### src/rtl/parity_check_pkg.sv
// Shared definitions for the streamed parity checker.
//
// Contents:
//   PAR_ODD / PAR_EVEN  parity mode encodings for the o_e input
//   MAX_DATA_W          widest word lane_parity() can address (DATA_W must not exceed it)
//   MAX_CNT_W           widest counter sat_inc() can handle (CNT_W must not exceed it)
//   lane_parity()       XOR of one lane of a word
//   sat_inc()           saturating increment for a counter of a given width
//
// Optional feature macro used by the top: PARITY_CHECK_LANE_CNT_EN.

package parity_check_pkg;

  localparam logic PAR_ODD  = 1'b0;
  localparam logic PAR_EVEN = 1'b1;

  localparam int unsigned MAX_DATA_W = 256;
  localparam int unsigned MAX_CNT_W  = 32;

  // XOR of bits [lane*lane_w +: lane_w] of data; callers zero-extend narrower words.
  function automatic logic lane_parity(input logic [MAX_DATA_W-1:0] data,
                                       input int unsigned           lane,
                                       input int unsigned           lane_w);
    logic p;
    p = 1'b0;
    for (int unsigned j = 0; j < MAX_DATA_W; j++) begin
      if ((j >= lane * lane_w) && (j < (lane + 1) * lane_w)) begin
        p = p ^ data[j];
      end
    end
    return p;
  endfunction

  // Increment val, holding at the all-ones value of a w-bit counter.
  function automatic logic [MAX_CNT_W-1:0] sat_inc(input logic [MAX_CNT_W-1:0] val,
                                                   input int unsigned          w);
    logic [MAX_CNT_W-1:0] max_val;
    if (w >= MAX_CNT_W) begin
      max_val = '1;
    end else begin
      max_val = (MAX_CNT_W'(1) << w) - MAX_CNT_W'(1);
    end
    return (val >= max_val) ? val : val + MAX_CNT_W'(1);
  endfunction

endpackage

### src/rtl/parity_lane_check.sv
// Combinational parity check of a single lane.
//
// Ports:
//   i_data  lane data slice (LANE_W bits)
//   i_par   received parity bit for this lane
//   i_e     parity mode: PAR_ODD (0) or PAR_EVEN (1)
//   o_err   1 when the received parity disagrees with the mode-adjusted XOR

module parity_lane_check
  import parity_check_pkg::*;
#(
  parameter int unsigned LANE_W = 8
) (
  input  logic [LANE_W-1:0] i_data,
  input  logic              i_par,
  input  logic              i_e,
  output logic              o_err
);

  logic w_gen;

  assign w_gen = lane_parity(MAX_DATA_W'(i_data), 0, LANE_W);

  always_comb begin
    o_err = 1'b0;
    if (i_e == PAR_EVEN) begin
      o_err = (i_par != w_gen);
    end else begin
      // Odd mode: the parity bit makes the total count of ones odd.
      o_err = (i_par != ~w_gen);
    end
  end

endmodule

### src/rtl/parity_check_stream.sv
// Pipelined parity checker for a streamed word split into LANES parity groups.
// One register stage with valid/ready flow control; full throughput when the
// consumer keeps out_ready high. Also keeps a sticky error flag and a saturating
// per-word error counter, both updated on the accept cycle.
//
// Ports:
//   clk, rst_n     clock (rising edge), asynchronous active-low reset
//   in_valid       input word valid
//   in_ready       checker can accept a word (~out_valid | out_ready)
//   in_data        data word, DATA_W bits
//   in_par         received parity, one bit per lane
//   o_e            parity mode for this word: 0 = odd, 1 = even
//   out_valid      result valid
//   out_ready      downstream accepts result
//   out_data       registered copy of the checked word
//   out_lane_err   per-lane mismatch mask
//   out_match      all lanes correct
//   out_mismatch   any lane wrong
//   err_sticky     set by any accepted erroneous word
//   err_cnt        saturating count of erroneous words
//   clr_err        synchronous clear of err_sticky / err_cnt (wins over increment)
//   lane_err_cnt   per-lane saturating error counters, CNT_W bits each
//                  (present only when PARITY_CHECK_LANE_CNT_EN is defined)

module parity_check_stream
  import parity_check_pkg::*;
#(
  parameter int unsigned DATA_W = 32,
  parameter int unsigned LANES  = 4,
  parameter int unsigned CNT_W  = 16
) (
  input  logic              clk,
  input  logic              rst_n,
  input  logic              in_valid,
  output logic              in_ready,
  input  logic [DATA_W-1:0] in_data,
  input  logic [LANES-1:0]  in_par,
  input  logic              o_e,
  output logic              out_valid,
  input  logic              out_ready,
  output logic [DATA_W-1:0] out_data,
  output logic [LANES-1:0]  out_lane_err,
  output logic              out_match,
  output logic              out_mismatch,
  output logic              err_sticky,
  output logic [CNT_W-1:0]  err_cnt,
  input  logic              clr_err
`ifdef PARITY_CHECK_LANE_CNT_EN
  ,
  output logic [LANES*CNT_W-1:0] lane_err_cnt
`endif
);

  localparam int unsigned LANE_W = DATA_W / LANES;

  // ---------------------------------------------------------------------------
  // Per-lane combinational check
  // ---------------------------------------------------------------------------
  logic [LANES-1:0] w_lane_err;
  logic             w_any_err;

  for (genvar gi = 0; gi < LANES; gi++) begin : g_lane
    parity_lane_check #(
      .LANE_W (LANE_W)
    ) u_lane (
      .i_data (in_data[gi*LANE_W +: LANE_W]),
      .i_par  (in_par[gi]),
      .i_e    (o_e),
      .o_err  (w_lane_err[gi])
    );
  end

  assign w_any_err = |w_lane_err;

  // ---------------------------------------------------------------------------
  // Handshake and output register
  // ---------------------------------------------------------------------------
  logic              r_out_valid, r_out_valid_d;
  logic [DATA_W-1:0] r_out_data, r_out_data_d;
  logic [LANES-1:0]  r_lane_err, r_lane_err_d;
  logic              r_match, r_match_d;
  logic              r_mismatch, r_mismatch_d;
  logic              w_accept;

  assign in_ready = ~r_out_valid | out_ready;
  assign w_accept = in_valid & in_ready;

  always_comb begin
    r_out_valid_d = r_out_valid;
    r_out_data_d  = r_out_data;
    r_lane_err_d  = r_lane_err;
    r_match_d     = r_match;
    r_mismatch_d  = r_mismatch;
    if (w_accept) begin
      // Covers both an idle load and a pop+accept in the same cycle.
      r_out_valid_d = 1'b1;
      r_out_data_d  = in_data;
      r_lane_err_d  = w_lane_err;
      r_match_d     = ~w_any_err;
      r_mismatch_d  = w_any_err;
    end else if (r_out_valid && out_ready) begin
      r_out_valid_d = 1'b0;
    end
  end

  always_ff @(posedge clk or negedge rst_n) begin
    if (!rst_n) begin
      r_out_valid <= 1'b0;
      r_out_data  <= '0;
      r_lane_err  <= '0;
      r_match     <= 1'b0;
      r_mismatch  <= 1'b0;
    end else begin
      r_out_valid <= r_out_valid_d;
      r_out_data  <= r_out_data_d;
      r_lane_err  <= r_lane_err_d;
      r_match     <= r_match_d;
      r_mismatch  <= r_mismatch_d;
    end
  end

  assign out_valid    = r_out_valid;
  assign out_data     = r_out_data;
  assign out_lane_err = r_lane_err;
  assign out_match    = r_match;
  assign out_mismatch = r_mismatch;

  // ---------------------------------------------------------------------------
  // Status: sticky flag and per-word error counter
  // ---------------------------------------------------------------------------
  logic             r_sticky, r_sticky_d;
  logic [CNT_W-1:0] r_err_cnt, r_err_cnt_d;

  always_comb begin
    r_sticky_d  = r_sticky;
    r_err_cnt_d = r_err_cnt;
    if (clr_err) begin
      // Clear wins: an erroneous word accepted in this cycle is not counted.
      r_sticky_d  = 1'b0;
      r_err_cnt_d = '0;
    end else if (w_accept && w_any_err) begin
      r_sticky_d  = 1'b1;
      r_err_cnt_d = CNT_W'(sat_inc(MAX_CNT_W'(r_err_cnt), CNT_W));
    end
  end

  always_ff @(posedge clk or negedge rst_n) begin
    if (!rst_n) begin
      r_sticky  <= 1'b0;
      r_err_cnt <= '0;
    end else begin
      r_sticky  <= r_sticky_d;
      r_err_cnt <= r_err_cnt_d;
    end
  end

  assign err_sticky = r_sticky;
  assign err_cnt    = r_err_cnt;

`ifdef PARITY_CHECK_LANE_CNT_EN
  // ---------------------------------------------------------------------------
  // Per-lane saturating error counters
  // ---------------------------------------------------------------------------
  logic [LANES-1:0][CNT_W-1:0] r_lane_cnt, r_lane_cnt_d;

  always_comb begin
    r_lane_cnt_d = r_lane_cnt;
    for (int unsigned i = 0; i < LANES; i++) begin
      if (clr_err) begin
        r_lane_cnt_d[i] = '0;
      end else if (w_accept && w_lane_err[i]) begin
        r_lane_cnt_d[i] = CNT_W'(sat_inc(MAX_CNT_W'(r_lane_cnt[i]), CNT_W));
      end
    end
  end

  always_ff @(posedge clk or negedge rst_n) begin
    if (!rst_n) begin
      r_lane_cnt <= '0;
    end else begin
      r_lane_cnt <= r_lane_cnt_d;
    end
  end

  assign lane_err_cnt = r_lane_cnt;
`endif

endmodule

### config.mk
export PLATFORM = ihp-sg13g2
export DESIGN_NAME = parity_check_stream
export DESIGN_NICKNAME = d
export VERILOG_FILES = /design/src/rtl/parity_check_pkg.sv /design/src/rtl/parity_lane_check.sv /design/src/rtl/parity_check_stream.sv
export SDC_FILE = /design/constraint.sdc
export NUM_CORES = 1
export LEC_CHECK = 0
export BUFFER_PORTS_ARGS = -buffer_cell sg13g2_buf_4
export CAP_MARGIN = 20
export CELL_PAD_IN_SITES_DETAIL_PLACEMENT = 0
export CELL_PAD_IN_SITES_GLOBAL_PLACEMENT = 1
export CORE_MARGIN = 24
export CORE_UTILIZATION = 30
export CTS_BUF_LIST = sg13g2_buf_4
export DETAILED_ROUTE_END_ITERATION = 8
export PLACE_DENSITY = 0.65
export SLEW_MARGIN = 10
export SYNTH_ARGS = -nofsm -noshare
export SYNTH_HDL_FRONTEND = slang
export SYNTH_SLANG_ARGS = --single-unit
### constraint.sdc
create_clock -name clk -period 2.74 [get_ports clk]
set_input_delay 0.137 -clock clk [delete_from_list [all_inputs] [get_ports clk]]
set_output_delay 0.137 -clock clk [all_outputs]
set_load 0.01 [all_outputs]
Yosys cells after proc, flatten, opt, wreduce, memory -nomap -nowiden
Index checks and enable logic that the tools add are counted.
- flip-flop bits (word level): 56
- logic and storage cells: 71
- add/subtract/negate cells: 1
- order comparisons: 1
- equal/unequal tests: 9
- muxes and demuxes: 11
- bitwise gates (word level): 36
- reductions and logical operators: 6
- operators by type and width (kind ; number):
    16-bit two-way mux ; 3
    1-bit XOR ; 28
    16-bit by 1-bit adder with 16-bit output (second input constant) ; 1
    16-bit >= comparator (second input constant) ; 1
    1-bit two-way mux ; 8
    1-bit != test ; 8
    1-bit NOT ; 6
    2-bit nonzero test ; 2
    4-bit OR reduction ; 1
    1-bit logical AND ; 2
    2-bit != test (second input constant) ; 1
    2-bit AND reduction ; 1
    1-bit bitwise AND ; 1
    1-bit OR ; 1

Depth between registers and ports, before layout
- depth after elaboration: 14
- mapped depth: 9
- depth with buffers taken out: 7

Cells and area by module
A second synthesis with hierarchy kept.
- cells, all modules: 216
- area, all modules: 4786.4 µm²
- modules (own cells, without submodules) (module ; times used ; cells each ; area each (µm²)):
    parity_check_stream ; 1 ; 180 ; 4263.8
    parity_lane_check ; 4 ; 9 ; 130.6

Least setup slack after synthesis
No wires, ideal clock.
- path kind: reg-to-reg
- from: reg r_err_cnt[0] (netlist: err_cnt[0])
- to: reg r_err_cnt[10] (netlist: err_cnt[10])
- data arrival time: 1.113 ns
- required time: 2.622 ns
- path slack: 1.509 ns
- stages on the path, launching flop included: 8
- buffers on the path: 0
- cells stage by stage: dfrbpq_1 > and3_1 > and4_1 > nand3_1 > nor2b_1 > or2_1 > nor3_1 > mux2_1
- cells in the longest elaborated chain, start to end: 4
- elaborated cells on any way between the ends: 7
- classes of those cells: add/sub: 1; order compare: 1; eq/ne: 1; mux: 3; reduce/logical: 1
- ends and longest elaborated chain (item ; RTL line ; source):
    from (decl) ; parity_check_stream.sv:132 ; logic [CNT_W-1:0] r_err_cnt, r_err_cnt_d;
    from (signal assigned) ; parity_check_stream.sv:153 ; r_err_cnt <= r_err_cnt_d;
    16-bit by 1-bit adder with 16-bit output ; parity_check_pkg.sv:43 ; return (val >= max_val) ? val : val + MAX_CNT_W'(1);
    16-bit two-way mux ; parity_check_pkg.sv:43 ;
    16-bit two-way mux ; parity_check_stream.sv:141 ; end else if (w_accept && w_any_err) begin
    16-bit two-way mux ; parity_check_stream.sv:137 ; if (clr_err) begin
Several ways; a longest one is shown, not always the timed one. The select of a mux whose other input is x is not followed.
A chain may end at the register's enable or synchronous reset.

Worst setup path in the final report
Same ends and word-level chain as after synthesis.

==> results <==
- The run finished with clean final reports.
- TritonCTS built the clock tree.
- The global-route total usage across every layer is under 10%.
- The number of antenna diodes in the final layout is 0.
- In this run the horizontal extent of the chip is 177 um.
- The time the final worst path needs with I/O delays and setup is 1530 ps.
- The largest single stage delay on the critical path is 260 ps.
- The proportion of layout cells with a drive suffix above 1 is a little under a third.
- The wire length reported by the detailed router is about 11 mm.
- The total power per unit cell area is 297 nW/um^2.
- A synthesized cell averages 21.4 sq um.
- The floorplan has 33 rows.
- On the critical path, the stage with the largest delay is an instance of sg13g2_dfrbpq_1.
- When the netlist entered floorplanning its net count stood at approximately 280.
- STA classifies the critical path endpoint as a register.
- Of the total power, the share spent switching nets is between 10% and 20%.
- Combinational logic is responsible for 20.4% of the overall power.
- The cell type with the largest total area after synthesis is sg13g2_dfrbpq_1.
- The maximum buffer depth of the clock tree is 2.
- The total count of max-transition violations in the final report is 0.
- The tree built by TritonCTS fans out to 56 sinks.
- For this design the static power due to leakage is 0.639 uW.
- The detailed router put a total of 5.55 mm of wire on Metal2.
- The area enclosed by the die boundary is 31400 sq um.
- The count of antenna-violating nets left after detailed routing is 0.
- Based on the critical path, the design can be clocked at up to around 0.65 GHz.
- The post-synthesis to final-layout area growth is 31.9%.
- The via count of the first global-routing pass is 2332.
- The mean routed wirelength per cell is around 32 um.
- The clock tree synthesis step divided the H-tree into 3 levels.
- The number of violations reported at the end of detailed-routing iteration 0 is 52.
- Entering global routing, the biggest net connects 9 pins.
- Data on the critical path arrives at its endpoint at 1650 ps.
- In this design, the largest share of critical-path delay is due to simple AND/OR/NAND/NOR gates.
- Of the available clock period, the critical path in the final layout requires a little under three fifths.
- The number of max-fanout violations in the final report is 0.
- The number of synthesized register bits is 56.
- The initial antenna violation count came to 0.
- The sequential cell fraction of total power is 64.5%.
- The nature of the critical path startpoint is a register.
- The critical path goes through and3_1 > and4_1 > nand3_1 > nor2b_1 > or2_1 > nor3_1 > mux2_1.
- The share of synthesized area in the top cell type comes to 54.7%.
- Buffers added to address setup during post-CTS repair amount to 0.
- The clock transition at the registers of the reported paths is 50 ps.
- The via total after detailed routing is roughly 2000.
- The warning count from the yosys run is 1.
- The design draws 1960 uW.
- The mean number of vias per cell is 5.82.
- The root buffer cell chosen for the clock tree is sg13g2_buf_4.
- The total congestion overflow after global routing is 0.
- The number of nets in the final layout is 396.
- The total clock buffers created by CTS is 9.
- The category of the critical setup timing path is reg2reg.
- Synthesis handed over a netlist of 235 instances.
- The synthesized area is 5020 sq um.
- The first-pass GRT wire length is 17.0 mm.
- The port buffer count is 98.
- The type of the worst min-delay path is in2reg.
- The transition time of the tightest slew-check pin is ~300 ps.
- The max-capacitance violation count is 0.
- In the final layout, the multi-input gates occupy 2140 sq um.
- Clock latency on the worst-skew pair, taken at its later pin, is approximately 230 ps.
- The Metal3 wirelength from detailed routing is 5.65 mm.
- The share of the Yosys chip area taken by registers is 54.7%.
- slightly below 100 I/O pins were placed.
- Measured against its own limit, the worst slew margin works out to 88.1%.
- After clock tree synthesis, the flow added hold-fix buffers numbering 0.
- The peak ir drop on the vdd network is 4.23 mV.
- At the end of routability-driven placement, the weighted congestion stood at roughly 0.56.
- The area of the placeable core is 16100 sq um.
- Summed over all nets, wire length on Metal4 after detailed routing comes to between 30 and 40 um.
- After synthesis, the cell types taking the most area are sg13g2_dfrbpq_1, sg13g2_mux2_1, sg13g2_xnor2_1.
- The tap cell count is 0.
- The hold violation count in the final report is 0.
- The data required time of the critical path is roughly 2900 ps.
- The detailed-placement wirelength estimate is 9.32 mm.
- The initial utilization of the core area, before any placement, comes to 31.2%.
- The setup violation total in the final timing report is 0.
- Registers take 2740 sq um.
- The number of fill cells in the layout is slightly below 1000.
- The number of library cell types mapped by synthesis is 27.
- The final-layout setup total negative slack is 0 ps.
- The share of total power dissipated in the clock network is approximately 15%.
- The critical path buffer and inverter count is 0.
- The first detailed-routing pass took 4 iterations.
- In this run the power spent charging and discharging nets is 383 uW.
- The vertical extent of the die is between 150 and 200 um.
- The number of resized instances in the post-cts repair step is 0.
- For the final database, setup skew stands at 3.10 ps.
- The internal power of the cells is roughly 1600 uW.
- The number of design rule violations left after detail routing is 0.
- The highest fanout seen on the critical path is 7.
- Setup repair after global routing left no endpoint under its margin.
-- worst paths after layout --
kind                                          startpoint                        to  slack (ps)  depth (start not counted)
worst max-delay path              err_cnt[0]$_DFFE_PN0P_   err_cnt[10]$_DFFE_PN0P_        1210                          7
worst min-delay path                            in_valid     out_valid$_DFFE_PN0P_          70                          2
worst max register to register    err_cnt[0]$_DFFE_PN0P_   err_cnt[10]$_DFFE_PN0P_        1210                          7
max in group asynchronous                          rst_n   out_data[3]$_DFFE_PN0P_        1850                          4
min in group asynchronous                          rst_n    err_cnt[9]$_DFFE_PN0P_         100                          1
worst min register to register  out_mismatch$_DFFE_PN0P_  out_mismatch$_DFFE_PN0P_         300                          2
-- flip-flops by register name, indices dropped and copies added, names as in the netlist --
signal / cells
out_data: 32
err_cnt: 16
out_lane_err: 4
err_sticky: 1
out_match: 1
out_mismatch: 1
out_valid: 1
-- worst register-to-register path, delay by kind of cell, from the launching register on --
kind             cells  stage delay [ps]
DFF                  1              260
and+or+nand+nor      6             1020
muxes                1              130
-- cell families (layout without fill, tap and decap cells) --
group	after synthesis	after routing	share of synthesized area [%]
compound gates	24	24	4.48
xor+xnor	36	36	10.4
buf+inv	17	134	2.75
flops	56	56	54.7
mux	40	40	14.5
simple gates	62	62	13.2
-- stage by stage --
step,hold WS (ps),std cells,setup slack (ps),area [sq um],utilization [%]
detailed placement,288,343,1020,6490,40.3
CTS,55.7,352,1220,6620,41.1
global route,35.0,352,1110,6620,41.1
finish,67.7,352,1210,6620,41.1
floorplan,234,235,1510,5020,-
global placement,283,343,1040,6490,40.3
-- routing by layer --
metal | global-route usage, % | vias up | share of wire [%]
Metal2 | 11.1 | 936 | 49
Metal4 | 0 | 0 | 0.29
Metal5 | 0 | - | 0
Metal1 | - | 1105 | -
Metal3 | 8.82 | 8 | 50
-- layout make-up --
type                       count  share of cell area [%]
inverter                       6                   0.493
timing repair buffer         119                    23.8
multi-input combinational    162                    32.3
clock buffer                   9                    1.97
sequential                    56                    41.4
-- synth_stat cells, drive strengths merged --
cell type  instances
inv                6
nor3               3
a21o               2
o21ai             12
nand3              6
or3                9
dfrbpq            56
nor2b              6
a21oi             10
nand4              7
nor4               3
buf               11
mux2              40
and4               4
nand2              5
and2               4
or2                2
nand3b             1
nand2b             2
xnor2             36
and3               3
nor2               5
or4                2
-- power groups by stage --
stage	sequential [uW]	combinational (uW)	clock, uW
after floorplan	1300	166	0
after global placement	1280	410	0
after detailed placement	1280	409	0
after CTS	1270	411	314
after global routing	1280	436	349
final	1270	401	297
-- cells in the final DEF, fill, tap and decap left out, drive strengths merged, types with 3 or more instances in the layout --
cell | synthesis | routed
buf | 11 | 128
dfrbpq | 56 | 56
mux2 | 40 | 40
xnor2 | 36 | 36
o21ai | 12 | 12
a21oi | 10 | 10
or3 | 9 | 9
nand4 | 7 | 7
inv | 6 | 6
nand3 | 6 | 6
nor2b | 6 | 6
nand2 | 5 | 5
nor2 | 5 | 5
and4 | 4 | 4
and2 | 4 | 4
and3 | 3 | 3
nor3 | 3 | 3
nor4 | 3 | 3
Power figures use the tool's default switching activity.
